This run uses the ASAP7 PDK with modified .lib files. The gates' delay, capacitance and power values were changed, so the results differ from those of the original ASAP7. The other PDK files (.lef, .gds, wire RC) are unchanged.

[config.mk]
export PLATFORM = asap7
export DESIGN_NAME = mux_arb_2x32
export DESIGN_NICKNAME = d
export VERILOG_FILES = /design/src/rtl/mux_arb_2x32.sv
export SDC_FILE = /design/constraint.sdc
export NUM_CORES = 1
export LEC_CHECK = 0
export BUFFER_PORTS_ARGS = -buffer_cell BUFx2_ASAP7_75t_R
export CAP_MARGIN = 25
export CORE_AREA = 0.5 0.5 9.5 9.7
export CORNER = TC
export DETAILED_ROUTE_END_ITERATION = 12
export DIE_AREA = 0 0 10 10.2
export PLACE_DENSITY_LB_ADDON = 0.05
export SYNTH_ARGS = -nofsm -noshare
export SYNTH_HDL_FRONTEND = slang
export SYNTH_SLANG_ARGS = --single-unit
export TC_NLDM_LIB_FILES = /design/modified/asap7sc7p5t_AO_RVT_TT_nldm_211120.lib /design/modified/asap7sc7p5t_INVBUF_RVT_TT_nldm_220122.lib /design/modified/asap7sc7p5t_OA_RVT_TT_nldm_211120.lib /design/modified/asap7sc7p5t_SIMPLE_RVT_TT_nldm_211120.lib /design/modified/asap7sc7p5t_SEQ_RVT_TT_nldm_220123.lib
[constraint.sdc]
# times in ps, capacitances in fF
create_clock -name CLK -period 540 [get_ports CLK]
set_clock_uncertainty 5 [all_clocks]
set_input_delay 108 -clock CLK [delete_from_list [all_inputs] [get_ports CLK]]
set_output_delay 108 -clock CLK [all_outputs]
set_load 2 [all_outputs]
[src/rtl/mux_arb_2x32.sv]
// mux_arb_2x32: two-requester arbiter feeding one registered 32-bit output slot
// Ports: CLK/RST (sync active-high); A_VALID/A/A_READY and B_VALID/B/B_READY requesters;
//        Y_VALID/Y/Y_READY/SEL output slot; XFER_CNT accepted-word counter (CNT_W bits).
// Build option MUX_ARB_FIXED_PRI_EN: A always wins ties; default is round-robin.
module mux_2x32 (
  input  logic        sel,
  input  logic [31:0] a,
  input  logic [31:0] b,
  output logic [31:0] y
);
  assign y = sel ? b : a;
endmodule

module mux_arb_2x32 #(
  parameter int CNT_W = 16
) (
  input  logic             CLK,
  input  logic             RST,
  input  logic             A_VALID,
  input  logic [31:0]      A,
  output logic             A_READY,
  input  logic             B_VALID,
  input  logic [31:0]      B,
  output logic             B_READY,
  output logic             Y_VALID,
  output logic [31:0]      Y,
  input  logic             Y_READY,
  output logic             SEL,
  output logic [CNT_W-1:0] XFER_CNT
);
  typedef enum logic {EMPTY, FULL} state_t;
  state_t state, state_nx;
  logic grant, open, accept;
  logic [31:0] mux_y;
`ifdef MUX_ARB_FIXED_PRI_EN
  assign grant = B_VALID & !A_VALID;
`else
  // last: 1 = B served most recently, so a tie goes to A
  logic last;
  assign grant = B_VALID & (!A_VALID | !last);
  always_ff @(posedge CLK)
    if (RST) last <= 1'b1;
    else if (accept) last <= grant;
`endif
  // slot can take a word when empty or when being drained this cycle
  assign open    = (state == EMPTY) | Y_READY;
  assign accept  = open & (A_VALID | B_VALID) & !RST;
  assign A_READY = accept & !grant;
  assign B_READY = accept & grant;
  mux_2x32 u_mux (.sel(grant), .a(A), .b(B), .y(mux_y));
  always_ff @(posedge CLK) state <= state_nx;
  always_comb state_nx = RST ? EMPTY : accept ? FULL : Y_READY ? EMPTY : state;
  always_comb Y_VALID = state == FULL;
  always_ff @(posedge CLK)
    if (RST) begin
      Y        <= '0;
      SEL      <= 1'b0;
      XFER_CNT <= '0;
    end else if (accept) begin
      Y        <= mux_y;
      SEL      <= grant;
      XFER_CNT <= XFER_CNT + CNT_W'(1);
    end
endmodule

[asap7_excerpts/config.mk]
# Excerpt of asap7/config.mk
# A value set with ?= is a default, which the design's own settings replace.
export DONT_USE_CELLS          = *x1p*_ASAP7* *xp*_ASAP7*
export DONT_USE_CELLS          += SDF* ICG*
export MIN_ROUTING_LAYER       ?= M2
export MIN_CLK_ROUTING_LAYER   ?= M4
export MAX_ROUTING_LAYER       ?= M7
[asap7_excerpts/tech.lef]
# Excerpt of asap7/lef/asap7_tech_1x_201209.lef
LAYER M2
  TYPE ROUTING ;
  DIRECTION HORIZONTAL ;
  WIDTH 0.018 ;
  PITCH 0.045 0.036 ;
END M2
LAYER M3
  TYPE ROUTING ;
  DIRECTION VERTICAL ;
  PITCH 0.036 ;
  WIDTH 0.018 ;
END M3
LAYER M4
  TYPE ROUTING ;
  DIRECTION HORIZONTAL ;
  PITCH 0.048 ;
  WIDTH 0.024 ;
END M4
LAYER M5
  TYPE ROUTING ;
  DIRECTION VERTICAL ;
  PITCH 0.048 ;
  WIDTH 0.024 ;
END M5
LAYER M6
  TYPE ROUTING ;
  DIRECTION HORIZONTAL ;
  PITCH 0.064 ;
  WIDTH 0.032 ;
END M6
LAYER M7
  TYPE ROUTING ;
  DIRECTION VERTICAL ;
  PITCH 0.064 ;
  WIDTH 0.032 ;
  TYPE ROUTING ;
  DIRECTION VERTICAL ;
END M7
# Excerpt of asap7/lef/asap7sc7p5t_28_R_1x_220121a.lef
SITE asap7sc7p5t
  CLASS CORE ;
  SIZE 0.054 BY 0.270 ;
END asap7sc7p5t
[asap7_excerpts/setRC.tcl]
# Excerpt of asap7/setRC.tcl
# kohm/um and fF/um, for estimates until the routed wires are extracted.
set_layer_rc -layer M2 -resistance 4.62311E-02 -capacitance 1.84542E-01
set_layer_rc -layer M3 -resistance 3.63251E-02 -capacitance 1.53955E-01
set_layer_rc -layer M4 -resistance 2.03083E-02 -capacitance 1.89434E-01
set_layer_rc -layer M5 -resistance 1.93005E-02 -capacitance 1.71593E-01
set_layer_rc -layer M6 -resistance 1.18619E-02 -capacitance 1.76146E-01
set_layer_rc -layer M7 -resistance 1.25311E-02 -capacitance 1.47030E-01
set_wire_rc -signal -resistance 3.23151E-02 -capacitance 1.73323E-01
set_wire_rc -clock -resistance 5.13971E-02 -capacitance 1.44549E-01
[asap7_excerpts/modified/cells.lib]
/* Modified .lib (not the original ASAP7 values) */
/* Excerpt of the modified library that the flow read. Cells: for some kinds of gate, the type with
   the most instances after synthesis (run 1). It also covers part of the worst setup path after
   synthesis (run 1). Delay tables are given for some arcs of that path, cut to the rows and columns
   near its slews and loads. Of an arc's conditions, only those that set its delay on the path are
   kept. The other tables are samples, cut to their first index points. Units and nominal
   conditions, the same in each file, are given once. Everything else is left out. */
/* /design/modified/asap7sc7p5t_AO_RVT_TT_nldm_211120.lib (modified) */
library (asap7sc7p5t_AO_RVT_TT_nldm_211120) {
  delay_model : table_lookup;
  capacitive_load_unit (1,ff);
  leakage_power_unit : "1pW";
  time_unit : "1ps";
  voltage_unit : "1V";
  nom_voltage : 0.7;
  lu_table_template (delay_template_7x7_x1) {
    variable_1 : input_net_transition;
    variable_2 : total_output_net_capacitance;
  }
  cell (AO32x1_ASAP7_75t_R) {
    area : 0.11664;
    leakage_power () {
      value : 82.0741;
    }
    pin (Y) {
      direction : output;
      function : "(A1 * A2 * A3) + (B1 * B2)";
      timing () {
        related_pin : "A1";
        timing_sense : positive_unate;
        timing_type : combinational;
        cell_rise (delay_template_7x7_x1) {
          index_1 ("5, 10, 20");
          index_2 ("0.72, 1.44, 2.88");
          values ( \
            "25.7009, 29.9635, 37.4318", \
            "27.2029, 31.5278, 38.9934", \
            "30.7663, 35.0797, 42.5448" \
          );
        }
      }
    }
    pin (A1) {
      direction : input;
      capacitance : 0.497375;
      rise_capacitance : 0.493526;
      fall_capacitance : 0.497375;
    }
    pin (A2) {
      direction : input;
      capacitance : 0.412703;
      rise_capacitance : 0.412703;
      fall_capacitance : 0.40905;
    }
    pin (A3) {
      direction : input;
      capacitance : 0.460674;
      rise_capacitance : 0.460674;
      fall_capacitance : 0.45644;
    }
    pin (B1) {
      direction : input;
      capacitance : 0.43862;
      rise_capacitance : 0.43862;
      fall_capacitance : 0.438607;
    }
    pin (B2) {
      direction : input;
      capacitance : 0.397122;
      rise_capacitance : 0.397122;
      fall_capacitance : 0.391519;
    }
  }
}
/* /design/modified/asap7sc7p5t_INVBUF_RVT_TT_nldm_220122.lib (modified) */
library (asap7sc7p5t_INVBUF_RVT_TT_nldm_211120) {
  lu_table_template (delay_template_7x7_x1) {
    variable_1 : input_net_transition;
    variable_2 : total_output_net_capacitance;
  }
  cell (BUFx2_ASAP7_75t_R) {
    area : 0.0729;
    leakage_power () {
      value : 129.605;
    }
    pin (Y) {
      direction : output;
      function : "A";
    }
    pin (A) {
      direction : input;
      capacitance : 0.635792;
      rise_capacitance : 0.635792;
      fall_capacitance : 0.635734;
    }
  }
  cell (BUFx6f_ASAP7_75t_R) {
    area : 0.1458;
    pin (Y) {
      direction : output;
      function : "A";
      timing () {
        related_pin : "A";
        timing_sense : positive_unate;
        timing_type : combinational;
        cell_fall (delay_template_7x7_x1) {
          index_1 ("40, 80");
          index_2 ("5.76, 11.52");
          values ( \
            "54.1722, 61.3068", \
            "69.7473, 77.1797" \
          );
        }
      }
    }
    pin (A) {
      direction : input;
      capacitance : 1.43142;
      rise_capacitance : 1.43001;
      fall_capacitance : 1.43142;
    }
  }
  cell (INVx1_ASAP7_75t_R) {
    area : 0.04374;
    leakage_power () {
      value : 29.1605;
    }
    pin (Y) {
      direction : output;
      function : "!A";
      timing () {
        related_pin : "A";
        timing_sense : negative_unate;
        timing_type : combinational;
        cell_rise (delay_template_7x7_x1) {
          index_1 ("5, 10");
          index_2 ("0.72, 1.44");
          values ( \
            "7.94322, 11.3174", \
            "10.0043, 13.3583" \
          );
        }
      }
    }
    pin (A) {
      direction : input;
      capacitance : 0.545537;
      rise_capacitance : 0.545537;
      fall_capacitance : 0.545289;
    }
  }
}
/* /design/modified/asap7sc7p5t_OA_RVT_TT_nldm_211120.lib (modified) */
library (asap7sc7p5t_OA_RVT_TT_nldm_211120) {
  lu_table_template (delay_template_7x7_x1) {
    variable_1 : input_net_transition;
    variable_2 : total_output_net_capacitance;
  }
  cell (OAI21x1_ASAP7_75t_R) {
    area : 0.11664;
    leakage_power () {
      value : 86.8527;
    }
    pin (Y) {
      direction : output;
      function : "(!A1 * !A2) + (!B)";
    }
    pin (A1) {
      direction : input;
      capacitance : 1.37938;
      rise_capacitance : 1.37938;
      fall_capacitance : 1.36034;
    }
    pin (A2) {
      direction : input;
      capacitance : 1.1811;
      rise_capacitance : 1.1811;
      fall_capacitance : 1.181;
    }
    pin (B) {
      direction : input;
      capacitance : 1.55086;
      rise_capacitance : 1.5482;
      fall_capacitance : 1.55086;
    }
  }
  cell (OAI22x1_ASAP7_75t_R) {
    area : 0.1458;
    pin (Y) {
      direction : output;
      function : "(!A1 * !A2) + (!B1 * !B2)";
      timing () {
        related_pin : "B2";
        timing_sense : negative_unate;
        timing_type : combinational;
        when : "(A1 * A2 * !B1)";
        cell_rise (delay_template_7x7_x1) {
          index_1 ("40, 80");
          index_2 ("2.88, 5.76, 11.52");
          values ( \
            "48.2625, 65.1676, 98.2529", \
            "63.7543, 84.493, 118.87" \
          );
        }
      }
    }
    pin (A1) {
      direction : input;
      capacitance : 1.32713;
      rise_capacitance : 1.30723;
      fall_capacitance : 1.32713;
    }
    pin (A2) {
      direction : input;
      capacitance : 1.49817;
      rise_capacitance : 1.49817;
      fall_capacitance : 1.4958;
    }
    pin (B1) {
      direction : input;
      capacitance : 1.21365;
      rise_capacitance : 1.21157;
      fall_capacitance : 1.21365;
    }
    pin (B2) {
      direction : input;
      capacitance : 1.39102;
      rise_capacitance : 1.39102;
      fall_capacitance : 1.37181;
    }
  }
}
/* /design/modified/asap7sc7p5t_SIMPLE_RVT_TT_nldm_211120.lib (modified) */
library (asap7sc7p5t_SIMPLE_RVT_TT_nldm_211120) {
  lu_table_template (delay_template_7x7_x1) {
    variable_1 : input_net_transition;
    variable_2 : total_output_net_capacitance;
  }
  power_lut_template (power_template_7x7_x1) {
    variable_1 : input_transition_time;
    variable_2 : total_output_net_capacitance;
  }
  cell (AND2x2_ASAP7_75t_R) {
    area : 0.08748;
    pin (Y) {
      direction : output;
      function : "(A * B)";
      timing () {
        related_pin : "B";
        timing_sense : positive_unate;
        timing_type : combinational;
        cell_fall (delay_template_7x7_x1) {
          index_1 ("20, 40");
          index_2 ("1.44, 2.88");
          values ( \
            "30.7093, 34.6045", \
            "38.8491, 42.8794" \
          );
        }
      }
    }
    pin (A) {
      direction : input;
      capacitance : 0.468826;
      rise_capacitance : 0.468826;
      fall_capacitance : 0.456;
    }
    pin (B) {
      direction : input;
      capacitance : 0.510532;
      rise_capacitance : 0.510244;
      fall_capacitance : 0.510532;
    }
  }
  cell (AND4x1_ASAP7_75t_R) {
    area : 0.10206;
    leakage_power () {
      value : 59.8831;
    }
    pin (Y) {
      direction : output;
      function : "(A * B * C * D)";
      internal_power () {
        related_pin : "D";
        rise_power (power_template_7x7_x1) {
          index_1 ("5, 10");
          index_2 ("0.72, 1.44, 2.88");
          values ( \
            "0.130064, 0.13467, 0.140687", \
            "0.125955, 0.130432, 0.136348" \
          );
        }
      }
    }
    pin (A) {
      direction : input;
      capacitance : 0.576781;
      rise_capacitance : 0.575659;
      fall_capacitance : 0.576781;
    }
    pin (B) {
      direction : input;
      capacitance : 0.535945;
      rise_capacitance : 0.535945;
      fall_capacitance : 0.524934;
    }
    pin (C) {
      direction : input;
      capacitance : 0.532825;
      rise_capacitance : 0.532825;
      fall_capacitance : 0.520007;
    }
    pin (D) {
      direction : input;
      capacitance : 0.550746;
      rise_capacitance : 0.550746;
      fall_capacitance : 0.538158;
    }
  }
  cell (NAND2x1_ASAP7_75t_R) {
    area : 0.08748;
    leakage_power () {
      value : 62.9525;
    }
    pin (Y) {
      direction : output;
      function : "(!A) + (!B)";
      timing () {
        related_pin : "A";
        timing_sense : negative_unate;
        timing_type : combinational;
        cell_rise (delay_template_7x7_x1) {
          index_1 ("5, 10, 20");
          index_2 ("0.72, 1.44, 2.88");
          values ( \
            "16.9147, 21.7463, 31.1702", \
            "19.7108, 24.701, 34.0934", \
            "25.6736, 30.5698, 40.0786" \
          );
        }
      }
    }
    pin (A) {
      direction : input;
      capacitance : 1.03969;
      rise_capacitance : 1.03969;
      fall_capacitance : 1.00167;
    }
    pin (B) {
      direction : input;
      capacitance : 1.03985;
      rise_capacitance : 1.03829;
      fall_capacitance : 1.03985;
    }
  }
  cell (NOR2x1_ASAP7_75t_R) {
    area : 0.08748;
    leakage_power () {
      value : 80.4215;
    }
    pin (Y) {
      direction : output;
      function : "(!A * !B)";
    }
    pin (A) {
      direction : input;
      capacitance : 0.921251;
      rise_capacitance : 0.886644;
      fall_capacitance : 0.921251;
    }
    pin (B) {
      direction : input;
      capacitance : 0.935806;
      rise_capacitance : 0.935806;
      fall_capacitance : 0.933533;
    }
  }
  cell (NOR2x2_ASAP7_75t_R) {
    area : 0.1458;
    pin (Y) {
      direction : output;
      function : "(!A * !B)";
      timing () {
        related_pin : "B";
        timing_sense : negative_unate;
        timing_type : combinational;
        cell_fall (delay_template_7x7_x1) {
          index_1 ("80, 160, 320");
          index_2 ("2.88, 5.76");
          values ( \
            "42.8767, 57.8654", \
            "57.485, 77.89", \
            "77.5953, 104.918" \
          );
        }
      }
    }
    pin (A) {
      direction : input;
      capacitance : 1.77633;
      rise_capacitance : 1.71363;
      fall_capacitance : 1.77633;
    }
    pin (B) {
      direction : input;
      capacitance : 1.88676;
      rise_capacitance : 1.88676;
      fall_capacitance : 1.88004;
    }
  }
  cell (OR3x1_ASAP7_75t_R) {
    area : 0.08748;
    leakage_power () {
      value : 93.8472;
    }
    pin (Y) {
      direction : output;
      function : "(A) + (B) + (C)";
      timing () {
        related_pin : "A";
        timing_sense : positive_unate;
        timing_type : combinational;
        cell_rise (delay_template_7x7_x1) {
          index_1 ("5, 10");
          index_2 ("0.72, 1.44");
          values ( \
            "20.7553, 25.5294", \
            "23.3694, 28.1344" \
          );
        }
      }
      internal_power () {
        related_pin : "C";
        rise_power (power_template_7x7_x1) {
          index_1 ("5, 10, 20");
          index_2 ("0.72, 1.44, 2.88");
          values ( \
            "0.110122, 0.11473, 0.118705", \
            "0.106062, 0.110584, 0.11528", \
            "0.101836, 0.105372, 0.109236" \
          );
        }
      }
    }
    pin (A) {
      direction : input;
      capacitance : 0.757132;
      rise_capacitance : 0.757132;
      fall_capacitance : 0.754447;
    }
    pin (B) {
      direction : input;
      capacitance : 0.707919;
      rise_capacitance : 0.693431;
      fall_capacitance : 0.707919;
    }
    pin (C) {
      direction : input;
      capacitance : 0.708285;
      rise_capacitance : 0.692445;
      fall_capacitance : 0.708285;
    }
  }
  cell (XNOR2x2_ASAP7_75t_R) {
    area : 0.16038;
    leakage_power () {
      value : 196.326;
    }
    pin (Y) {
      direction : output;
      function : "(A * B) + (!A * !B)";
      timing () {
        related_pin : "A";
        timing_sense : positive_unate;
        timing_type : combinational;
        when : "B";
        cell_rise (delay_template_7x7_x1) {
          index_1 ("5, 10, 20");
          index_2 ("1.44, 2.88");
          values ( \
            "39.7725, 46.4847", \
            "41.8695, 48.5808", \
            "45.9527, 52.6417" \
          );
        }
      }
    }
    pin (A) {
      direction : input;
      capacitance : 1.18664;
      rise_capacitance : 1.18144;
      fall_capacitance : 1.18664;
    }
    pin (B) {
      direction : input;
      capacitance : 1.14722;
      rise_capacitance : 1.14722;
      fall_capacitance : 1.01964;
    }
  }
}
/* /design/modified/asap7sc7p5t_SEQ_RVT_TT_nldm_220123.lib (modified) */
library (asap7sc7p5t_SEQ_RVT_TT_nldm_220123) {
  lu_table_template (delay_template_7x7) {
    variable_1 : input_net_transition;
    variable_2 : total_output_net_capacitance;
  }
  power_lut_template (passive_power_template_7x1) {
    variable_1 : input_transition_time;
  }
  cell (DFFHQNx1_ASAP7_75t_R) {
    area : 0.2916;
    leakage_power () {
      value : 128.653;
    }
    pin (QN) {
      direction : output;
      function : "IQN";
      timing () {
        related_pin : "CLK";
        timing_sense : non_unate;
        timing_type : rising_edge;
        cell_fall (delay_template_7x7) {
          index_1 ("5, 10");
          index_2 ("1.44, 2.88, 5.76");
          values ( \
            "94.1701, 109.638, 132.75", \
            "97.4017, 112.871, 135.984" \
          );
        }
      }
    }
    pin (CLK) {
      direction : input;
      capacitance : 0.507968;
      rise_capacitance : 0.50768;
      fall_capacitance : 0.507968;
      internal_power () {
        when : "(!D * !QN)";
        fall_power (passive_power_template_7x1) {
          index_1 ("5, 10, 20");
          values ( \
            "1.00421, 0.998209, 0.987885" \
          );
        }
      }
    }
    pin (D) {
      direction : input;
      capacitance : 0.59794;
      rise_capacitance : 0.59794;
      fall_capacitance : 0.594605;
    }
    ff (IQN,IQNN) {
      clocked_on : "CLK";
      next_state : "!D";
    }
  }
}
# results with the modified .lib
# [The excerpt's cells in the synthesized netlist (run 1)]
[synth_cells_by_type] lib_cell="INVx1" count=55 area_um2=2.406
[synth_cells_by_type] lib_cell="AND4x1" count=52 area_um2=5.307
[synth_cells_by_type] lib_cell="DFFHQNx1" count=51 area_um2=14.872
[synth_cells_by_type] lib_cell="OR3x1" count=39 area_um2=3.412
[synth_cells_by_type] lib_cell="BUFx2" count=23 area_um2=1.677
[synth_cells_by_type] lib_cell="OAI21x1" count=8 area_um2=0.933
[synth_cells_by_type] lib_cell="AO32x1" count=6 area_um2=0.700
[synth_cells_by_type] lib_cell="BUFx6f" count=5 area_um2=0.729
[synth_cells_by_type] lib_cell="AND2x2" count=5 area_um2=0.437
[synth_cells_by_type] lib_cell="NAND2x1" count=5 area_um2=0.437
[synth_cells_by_type] lib_cell="NOR2x1" count=4 area_um2=0.350
[synth_cells_by_type] lib_cell="XNOR2x2" count=2 area_um2=0.321
[synth_cells_by_type] lib_cell="NOR2x2" count=1 area_um2=0.146
[synth_cells_by_type] lib_cell="OAI22x1" count=1 area_um2=0.146
[synth_cells_by_type] lib_cell="other types (14)" count=70 area_um2=7.305
[synth_cells_by_type] lib_cell="total" count=327 area_um2=39.176

# [Slew, load and delay along the worst setup path after synthesis (run 1)]
# OpenSTA, ideal clock, no wires.
[synth_launch] path_type="flip-flop to output port" launch_clk_at_ps=0.0
[synth_path_arcs] lib_cell="DFFHQNx1" pins="CLK->QN" edge_in_out="rise->fall" in_slew_ps=0.0 load_fF=2.84 arc_delay_ps=106.0
[synth_path_arcs] lib_cell="OAI22x1" pins="B2->Y" edge_in_out="fall->rise" in_slew_ps=64.5 load_fF=7.35 arc_delay_ps=86.4
[synth_path_arcs] lib_cell="NOR2x2" pins="B->Y" edge_in_out="rise->fall" in_slew_ps=123.6 load_fF=3.34 arc_delay_ps=53.7
[synth_path_arcs] lib_cell="BUFx6f" pins="A->Y" edge_in_out="fall->fall" in_slew_ps=59.6 load_fF=7.38 arc_delay_ps=63.8
[synth_path_arcs] lib_cell="BUFx3" pins="A->Y" edge_in_out="fall->fall" in_slew_ps=27.3 load_fF=5.18 arc_delay_ps=54.1
[synth_path_arcs] lib_cell="AND2x2" pins="B->Y" edge_in_out="fall->fall" in_slew_ps=30.3 load_fF=2.87 arc_delay_ps=38.9
[synth_path_end] arrival_time_ps=402.8 required_ps=427.0 slack_ps=24.2

# results with the modified .lib
==> results, run 1 <==
- The run finished with clean final reports.
- After clock tree synthesis, the clock-pin slew on the worst setup and hold paths is 86 ps.
- The effective utilization at floorplan is 0.493.
- The post-synthesis async set-or-reset flop share is 0.
- The total power density per cell area is 6360 nW/µm².
- The reported net switching power is 0.0651 mW.
- The path class of the tightest hold or removal check is primary input to flip-flop.
- In the finished design, the share of the clock period the worst path needs comes to 0.993.
- From bottom edge to top edge, the die measures roughly 10 µm.
- The master cell of the clock root buffer is BUFx2.
- The combinational group share of total power is 0.183.
- After routing the design area is 50.0 µm².
- The switching power share of the total is 0.205.
- Counting every net in the synthesized netlist gives 396.
- The number of primary I/O pins is 121.
- Across the VDD grid, the largest voltage drop is roughly 1500 µV.
- The number of distinct standard cells referenced by the synthesized netlist is 28.
- Of the cells placed in the final design, the portion with a size suffix greater than 1 is 0.396.
- In the synthesized netlist, the cells that appear most often are INVx1, AND4x1, DFFHQNx1.
- The first-pass GRT wire length is 1350 µm.
- The type of the worst setup path is flip-flop to output pin.
- In this run the standard cell core region covers between 70 and 80 µm².
- The hold violation total from the final report is 0.
- The overall fraction of global-route tracks in use is 0.102.
- At the worst endpoint, the required time is 427 ps.
- The share of total power dissipated in sequential elements is 0.658.
- Clock tree synthesis found a total of 51 sinks.
- Adding up every negative setup slack in the final design gives 0 ps.
- In the routed design, unresolved DRC markers number 0.
- Across the run, the number of max-cap violations was 0.
- Among all cell types in the netlist, the one instantiated most often is INVx1.
- Of the post-synthesis cell area, the dominant cell type holds 0.380.
- The layout overhead on the synthesized area is 27.6%.
- The number of optimization iterations in the first detailed-route pass is 4.
- The largest net degree at the start of global routing is 66.
- The sum of internal, switching and leakage power is 0.318 mW.
- The relative max-transition margin is 0.432.
- Static timing analysis puts the maximum clock frequency at 1870 MHz.
- The critical path goes through OAI22x1 -> NOR2x2 -> AND2x2 -> BUFx2.
- In this run the cell area of the synthesized design comes to slightly below 40 µm².
- The cell with the largest stage delay on the worst path is DFFHQNx1.
- The cell type contributing the most total cell area after synthesis is DFFHQNx1.
- The worst setup path is captured at an output pin.
- Input and output buffers added on the ports amount to 120.
- The DRC violation total after the first TritonRoute iteration is 83.
- The number of warnings issued by yosys is 1.
- The share of the yosys chip area belonging to registers is 0.380.
- The final count of pins violating max slew was 0.
- The CTS buffer count is 5.
- The clock network fraction of total power is 0.159.
- The cell family with the largest share of critical-path delay is flip-flops.
- On the worst path, the slowest cell contributes a delay of 137 ps.
- At the end of the flow the core is filled with cells to 0.630.
- The detailed placement HPWL is around 600 µm.
- The average instance in the mapped netlist occupies between 0.1 and 0.15 µm².
- After clock tree synthesis, the flow added hold-fix buffers numbering 0.
- The static leakage power is 36.0 nW.
- The floorplan step defined a die boundary enclosing 102 µm².
- The measured slew at the worst slew-check pin is between 150 and 200 ps.
- The number of global-route vias before repair is about 3,200.
- TritonCTS built the clock tree.
- The largest fanout on the critical path is 3.
- The commonest register cell after synthesis is DFFHQNx1.
- Setup violations remaining at the end of the flow were counted as 0.
- The setup slack after layout is 3.84 ps.
- For this run the aggregate overflow at the end of global routing stands at 0.
- The routability-driven placement congestion ratio is 0.521.
- Cell internal power was estimated by the tool at 0.253 mW.
- Setup repair after global routing could not meet its margin everywhere.
- In this run the horizontal extent of the chip is 10 µm.
- The clock reaches the later pin of the worst-skew pair after ~120 ps.
- The number of antenna diodes in the final layout is 0.
- The arrival time of data at the critical path endpoint is 423 ps.
- Yosys attributes the largest share of cell area to DFFHQNx1, AND4x1, OR3x1, AND3x1, INVx1.
- The filler cell count is 490.
- For this run, the post-layout net count is between 500 and 600.
- Counting I/O delays and the setup requirement, the final critical path takes 536 ps.
- The count of standard-cell rows is 33.
- The number of buffers and inverters on the critical path is 1.
- The number of levels the H-tree was split into is 2.
- Detailed routing inserted a total of 3,357 vias.
- The maximum clock path buffer count is 2.
- In this run, synthesis produced a sequential element count of 51.
- The worst slack after detailed placement is 15.2 ps.
- The count of nets left with antenna violations once routing finished came out at 0.
- Synthesis produced roughly 330 cells.
- The number of vias per cell after detailed routing is 6.57.
- The sum of routed wire length over all layers is 837 µm.
- After detailed routing, the average wire length per cell comes to 1.64 µm.
- The cell area after placement is 49.0 µm².
- The worst setup path is launched from a flip-flop.
[stage by stage]
step | hold WS [ps] | instances
6_report | 18.0 | 511
5_1_grt | 9.78 | 511
2_1_floorplan | 93.1 | 327
4_1_cts | 16.4 | 510
3_5_place_dp | 97.3 | 499
3_3_place_gp | 95.3 | 499
[power groups by stage]
stage	clock network (mW)	logic (mW)	registers, mW
6_report	0.0504	0.0582	0.209
5_1_grt	0.0541	0.0606	0.210
4_1_cts	0.0512	0.0575	0.209
3_5_place_dp	0	0.0564	0.217
3_3_place_gp	0	0.0562	0.217
2_1_floorplan	0	0.0367	0.218
[state kept, by name (all words and copies together) (netlist names)]
signal and cells:
Y_VALID 1, last 1, XFER_CNT 16, Y 32, SEL 1
[cells by family (layout without fill, tap and decap cells)]
family,Yosys count,after routing,synth area share
DFF,51,51,0.380
buffers and inverters,84,202,0.125
and+or+nand+nor,160,160,0.395
xor gates and xnor gates,2,2,0.00819
AOI/OAI and AO/OA,30,30,0.0919
[repair_timing]
item | CTS | global route
endpoints found under the hold margin | 0 | 0
setup buffers | 3 | 1
gates resized for setup | 0 | 3
pin swaps | 1 | 0
setup endpoints to repair | 2 | 3
[layout make-up]
| class | instances | area [µm²] | area share |
|---|---|---|---|
| Clock buffer | 5 | 0.365 | 0.00729 |
| Clock inverter | 3 | 0.160 | 0.00321 |
| Inverter | 55 | 2.42 | 0.0484 |
| Multi-Input combinational cell | 192 | 19.4 | 0.388 |
| Sequential cell | 51 | 14.9 | 0.298 |
| Tap cell | 66 | 1.92 | 0.0385 |
| Timing Repair Buffer | 139 | 10.8 | 0.217 |
[cell usage in the layout, fill, tap and decap left out]
cell and count:
OA21x2 7, INVx1 56, AND2x2 5, NOR2x2 1, BUFx3 14, AND5x1 2
NOR3x2 2, OA31x2 2, AOI211x1 1, NAND2x1 5, OA211x2 2, NOR3x1 1
OR4x1 4, OAI21x1 8, INVx2 1, OAI22x1 1, BUFx10 1, OR2x2 4
AND4x1 52, INVx3 1, BUFx6f 5, OR3x2 1, XNOR2x2 2, AO32x1 6
DFFHQNx1 51, BUFx2 124, NOR2x1 4, OR3x1 39, AND3x1 36, AO21x1 3
AND3x2 4
[tightest hold or removal path, stage by stage]
cell and delay (ps):
BUFx2 27, AND3x1 20, OA21x2 34
[path summary, 6_finish.rpt]
path	to	from	slack [ps]	cells after the start
min	Y[30]	A[30]	18	3
max reg2reg	XFER_CNT[7]	Y_VALID	16	6
max	A_READY	Y_VALID	4	4
min reg2reg	SEL	SEL	94	1
[routing by layer]
layer,vias up,track usage,wire [µm],share of wire
M7,-,0,0,0
M6,0,0,0,0
M5,2,0.0304,42,0.050
M4,74,0.0417,96,0.11
M3,237,0.197,389,0.46
M2,1667,0.230,309,0.37
M1,1377,-,-,-
Note: power is estimated with default switching activity, not from simulation.
==> run 2: changes to the inputs <==
==> constraint.sdc (replaced) <==
# times in ps, capacitances in fF
create_clock -name CLK -period 540 [get_ports CLK]
set_clock_uncertainty 5 [all_clocks]
set_input_delay 81 -clock CLK [delete_from_list [all_inputs] [get_ports CLK]]
set_output_delay 81 -clock CLK [all_outputs]
set_load 2 [all_outputs]
# results with the modified .lib
==> run 2 against run 1 <==
  * Final cell count is 13% higher
  * Critical path depth stayed put
  * Die area is the same
  * First-iteration DRC count is 41% higher
  * Clock-buffer cell count increased by 2
  * Via count increased by 11%
  * Clock power is 30% higher
  * Hold slack lost 2.7 ps
  * Non-clock buffer count grew 65
  * Wire length grew 9.7%
  * Critical endpoint unchanged
==> results, run 2 (same netlist as run 1, synthesis figures left out) <==
- Of the cells placed in the final design, the portion with a size suffix greater than 1 is 0.476.
- After the first detailed-routing iteration, the DRC count stood at 117.
- The total negative slack is 0 ps.
- The largest vdd supply drop is 1980 µV.
- The routability-driven placement congestion ratio is about 0.52.
- Setup violations remaining at the end of the flow were counted as 0.
- The die covers 102 µm².
- The first TritonRoute pass finished after 3 iterations.
- The mean routed wirelength per cell is approximately 1.6 µm.
- The min-delay analysis places its worst path in the category primary input to flip-flop.
- The tool flagged a number of max-cap violations equal to 0.
- The filler cell count is 461.
- Wires add up to 918 µm.
- The die is around 10 µm wide.
- The sum of internal, switching and leakage power is around 0.34 mW.
- The critical path required time is 454 ps.
- The measured slew at the worst slew-check pin is 190 ps.
- Once layout is complete, the cells apart from fillers number 577.
- The largest net degree at the start of global routing is 51.
- The number of antenna diodes in the final layout is 0.
- At the end of the flow, the number of nets in the layout was 579.
- After global routing, the most crowded layer is M3.
- The number of global-route vias before repair is 3,553.
- The share of the cycle needed by the critical path after routing is 0.967.
- The M2 routing resource usage after global routing is 0.234.
- The clock-pin slew on the worst setup and hold paths is between 80 and 90 ps.
- The library cells used most frequently in the layout, excluding fill and tap cells, are BUFx2, INVx1, AND4x1, DFFHQNx1, OR3x1.
- Setup repair after global routing left no endpoint under its margin.
- For this block, the via count after detailed routing is between 3,000 and 4,000.
- Dividing the detail-routed via count by the number of cells gives ~6.5.
- The clock tree from TritonCTS is built.
- Of all nets on the critical path, the largest fanout is 4.
- The layout overhead on the synthesized area is 40.2%.
- The wire-length estimate of the detail-placed layout is approximately 620 µm.
- STA classifies the critical path startpoint as a flip-flop.
- The hold violation total from the final report is 0.
- The worst pin sits at a relative slew slack of 0.407.
- The CTS buffer count is 5.
- The sink count of the clock tree is just over 50.
- The root buffer cell chosen for the clock tree is BUFx2.
- The initial utilization of the core area, before any placement, comes to 0.493.
- The first-pass GRT wire length is 1480 µm.
- Ranked by flip-flop count, first place goes to Y.
- Summed over all cells, the static leakage comes to 41.7 nW.
- The detailed-routing wirelength on M2 is 331 µm.
- The cell count after placement is 499.
- For this design the ratio of total power to cell area is 6260 nW/µm².
- The count of buffers added on input and output ports is 120.
- The cell area after placement is 49.0 µm².
- The worst setup path is of the flip-flop to output pin kind.
- The final design area excluding fillers is 54.9 µm².
- The most frequent standard cell in the layout excluding fill and tap cells is BUFx2.
- For this run, design rule violations remaining after detail routing come to 0.
- From bottom edge to top edge, the die measures 10.2 µm.
- In the global route stage, M4 resource usage came out at 0.0421.
- Based on the critical path, the design can be clocked at up to 1920 MHz.
- The number of nets still failing antenna checks after routing is 0.
- The final count of pins violating max slew is 0.
- The longest clock path from root to sink contains 2 buffers.
- Pin placement for this block handled 121 I/O pins.
- The routed length on M3 is 455 µm.
- The final critical delay including setup and external delays is 522 ps.
- The register with the most flip-flops in the layout has 32 of them.
- In the global route stage, overall resource usage came out at 0.111.
- The core outline area is ~79 µm².
- Measured on the finished design, the core utilization comes to 0.692.
- The largest registers in the layout are Y (32), XFER_CNT (16).
- The worst slack after detailed placement is 47.3 ps.
- The flow ran to the end, and the final reports show no timing, DRC or antenna violations.
- The M3 track demand over resource is 0.234.
- The arrival time of data at the critical path endpoint is about 440 ps.
- The setup slack after layout is 18.0 ps.
- The count of standard-cell rows is 33.
- At the later pin of the worst-skew pair, clock insertion delay measures around 120 ps.
- The worst setup path is captured at an output pin.
- Global routing finished with a remaining overflow of 0.
- The clock tree synthesis step divided the H-tree into 2 levels.
- The worst slack on hold paths is 15.3 ps.
- The sum of M4 wire segment lengths after detailed routing is 96 µm.
-- run 2: critical path: stages, from the launching register on --
cell and delay (ps):
DFFHQNx1 139, OAI22x1 50, NOR2x2 43, AND2x2 44, BUFx2 43
-- run 2: area by class of cell --
| type | count | area (µm²) | share of cell area |
|---|---|---|---|
| clock buffer | 7 | 0.714 | 0.0130 |
| clock inverter | 1 | 0.0437 | 0.000796 |
| inverter | 55 | 2.42 | 0.0441 |
| multi-input combinational | 193 | 19.5 | 0.355 |
| sequential | 51 | 14.9 | 0.271 |
| tap | 66 | 1.92 | 0.0350 |
| timing repair buffer | 204 | 15.5 | 0.281 |
-- run 2: power breakdown --
group / internal [mW] / switching, mW
registers: 0.207 / 0.00196
logic: 0.0390 / 0.0301
clock network: 0.0284 / 0.0372
-- run 2: layer usage --
metal	vias up	part of all wire
M7	-	0
M3	239	0.50
M2	1912	0.36
M5	0	0.038
M1	1511	-
M6	0	0
M4	64	0.10
-- run 2: worst paths after layout --
| path | startpoint | to | slack, ps | cells after the start |
|---|---|---|---|---|
| max reg2reg | Y_VALID | XFER_CNT[7] | 19 | 6 |
| min | RST | SEL | 15 | 3 |
| min reg2reg | SEL | SEL | 95 | 1 |
| max | Y_VALID | A_READY | 18 | 4 |
-- run 2: repair_timing --
item,4_1_cts,5_1_grt
endpoints found under the hold margin,30,2
resized for setup,0,0
endpoints found under the setup margin,2,0
hold buffers,60,4
setup buffers,5,0
==> run 3: changes to the inputs <==
--- a/config.mk
+++ b/config.mk
@@ -12,6 +12,8 @@
 export DETAILED_ROUTE_END_ITERATION = 12
 export DIE_AREA = 0 0 10 10.2
 export PLACE_DENSITY_LB_ADDON = 0.05
+export REMOVE_ABC_BUFFERS = 1
+export SLEW_MARGIN = 20
 export SYNTH_ARGS = -nofsm -noshare
 export SYNTH_HDL_FRONTEND = slang
 export SYNTH_SLANG_ARGS = --single-unit
# results with the modified .lib
==> run 3 against run 2 <==
  * Critical path depth unchanged
  * Fmax decreased by 0.16%
  * Clock power down 22%
  * Highest routed layer unchanged
  * Clock-buffer cell count decreased by 2
  * Combinational power is essentially flat
  * Final cell count fell by 0.35%
  * Core utilization down 0.51 points
==> results, run 3 (same netlist as run 1, synthesis figures left out) <==
- The final critical delay including setup and external delays is 523 ps.
- The fraction of layout instances using a drive strength above 1 is 0.472.
- The number of levels the H-tree was split into is 2.
- The mean routed wirelength per cell is 1.55 µm.
- On the worst path, the slowest cell contributes a delay of 154 ps.
- The total via count in the routed design is 3,705.
- The detailed placement HPWL is 581 µm.
- In the global route stage, overall resource usage came out at 0.106.
- The hold violation total from the final report is 0.
- The total power density per cell area is 6040 nW/µm².
- The worst path buffer plus inverter count is 0.
- The most frequent standard cell in the layout excluding fill and tap cells is BUFx2.
- The register with the most flip-flops in the layout has 32 of them.
- The top cell types in the final layout, fill and taps aside, are BUFx2, INVx1, AND4x1, DFFHQNx1, OR3x1.
- In this design, the largest share of critical-path delay is due to simple AND/OR/NAND/NOR gates.
- The number of cells traversed by the worst register-to-register path is 4.
- In this run the remaining antenna-violating nets after routing total 0.
- The timing-limited maximum frequency is between 1500 and 2000 MHz.
- The cell sitting at the root of the clock tree is a BUFx2.
- In the routed design, unresolved DRC markers number 0.
- The floorplan die width is 10 µm.
- In this run, post-CTS repair resized a total of 0 instances.
- In the final layout, the registers with the most flip-flops are Y (32), XFER_CNT (16).
- The sum of routed wire length over all layers is 889 µm.
- Across the run, the number of max-cap violations was 0.
- The count of port buffers added during placement is 120.
- The worst-case IR drop observed on VDD is 1860 µV.
- The floorplan has 33 rows.
- In this run the number of cells on the critical path is 4.
- The effective utilization at floorplan is 0.493.
- The flow ran to the end, and the final reports show no timing, DRC or antenna violations.
- For the worst setup path, the data required time is 632 ps.
- The largest net degree at the start of global routing is 48.
- For this design the static power due to leakage is 40.9 nW.
- Traced cell by cell, the critical path runs through OR3x2 -> OR4x1 -> XNOR2x2 -> AND2x2.
- The later pin in the worst-skew pair is clocked with a latency of 116 ps.
- Setup repair after global routing left no endpoint under its margin.
- Pin placement for this block handled 121 I/O pins.
- For this run the aggregate overflow at the end of global routing stands at 0.
- After detailed routing, the number of vias per cell comes to 6.44.
- The arrival time of data at the critical path endpoint is between 600 and 700 ps.
- The first-pass GRT wire length is 1410 µm.
- The sink count of the clock tree is 51.
- The worst setup path is launched from a flip-flop.
- The DRC violation total after the first TritonRoute iteration is 137.
- The relative max-transition margin is 0.437.
- The setup slack after layout is around 17 ps.
- The worst slack after detailed placement is roughly 38 ps.
- The cell with the largest stage delay on the worst path is DFFHQNx1.
- The detailed router put a total of 316 µm of wire on M2.
- The final design area excluding fillers is 54.5 µm².
- The final count of pins violating max slew was 0.
- The core outline area is between 70 and 80 µm².
- The sort of element at the end of the critical path is a flip-flop.
- Setup violations remaining at the end of the flow were counted as 0.
- The number of cells traversed by the worst hold path is 3.
- The cell area after placement is 48.6 µm².
- The sum of M4 wire segment lengths after detailed routing is 86 µm.
- From bottom edge to top edge, the die measures roughly 10 µm.
- The full die area is 102 µm².
- The measured slew at the worst slew-check pin is 180 ps.
- The clock-pin slew on the worst setup and hold paths is 85 ps.
- TritonCTS created 5 clock buffers.
- The longest clock path from root to sink contains 2 buffers.
- TritonCTS built the clock tree.
- After detailed routing, the M3 layer carries between 400 and 500 µm of wire.
- The congestion estimate from routability-driven global placement came to 0.552.
- Counting flops per register, the top entry is Y.
- The largest fanout on the critical path is 11.
- By startpoint and endpoint, the worst setup path is classified as flip-flop to flip-flop.
- The number of optimization iterations in the first detailed-route pass is 3.
- The final antenna diode count is 0.
- The net total in the final layout is 577.
- The share of the cycle needed by the critical path after routing is 0.968.
- The number of global-route vias before repair is roughly 3,500.
- The type of the worst min-delay path is primary input to flip-flop.
- Relative to the synthesized area, the layout overhead comes to 39.2%.
## run 3: cell count changes in the layout (fill, tap and decap cells not counted)
| cell | before | now |
|---|---|---|
| INVx1 | 55 | 56 |
| BUFx3 | 15 | 13 |
| BUFx8 | 2 | 0 |
| INVx3 | 0 | 1 |
## run 3: layer usage
layer | track usage | part of all wire | up-vias
M7 | 0 | 0 | -
M3 | 0.231 | 0.50 | 247
M1 | - | - | 1507
M2 | 0.214 | 0.36 | 1870
M5 | 0.0291 | 0.043 | 0
M4 | 0.0381 | 0.097 | 81
M6 | 0 | 0 | 0
## run 3: worst min-delay path: stages
cell and delay [ps]:
BUFx2 37, INVx2 33, AND3x2 34
## run 3: path summary, 6_finish.rpt
check,start,end,slack [ps]
worst max-delay path,XFER_CNT[4],XFER_CNT[9],17
worst min-delay path,RST,XFER_CNT[12],13
worst max register to register,XFER_CNT[4],XFER_CNT[9],17
worst min register to register,SEL,SEL,97
## run 3: what timing repair did
action	CTS	global route
setup endpoints to repair	2	1
cloned	1	0
hold buffers	60	4
endpoints found under the hold margin	31	3
pin swaps	3	1
setup buffers	4	3
## run 3: final cells by class
cell class | instances | area, µm²
repair buffers | 202 | 15.3
fillers | 465 | 24.9
inverters | 55 | 2.42
multi-input cells | 193 | 19.5
flip-flops and latches | 51 | 14.9
clock buffers | 5 | 0.365
well taps | 66 | 1.92
clock inverters | 3 | 0.160
## run 3: through the flow
| stage | hold slack (ps) | std cells | TNS, ps | utilization | total power [mW] |
|---|---|---|---|---|---|
| CTS | 0.150 | 568 | -0.212 | 0.680 | 0.328 |
| floorplan | 65.0 | 298 | -7746 | - | 0.248 |
| finish | 13.0 | 575 | 0 | 0.687 | 0.329 |
| global placement | 99.9 | 495 | 0 | 0.612 | 0.273 |
| detailed placement | 98.4 | 495 | 0 | 0.612 | 0.273 |
| global route | 6.62 | 575 | 0 | 0.687 | 0.336 |
## run 3: power breakdown
group	leakage [nW]	total, mW	switching, mW	internal [mW]
logic	34.1	0.0688	0.0300	0.0388
registers	6.34	0.209	0.00199	0.207
clock network	0.397	0.0511	0.0368	0.0143
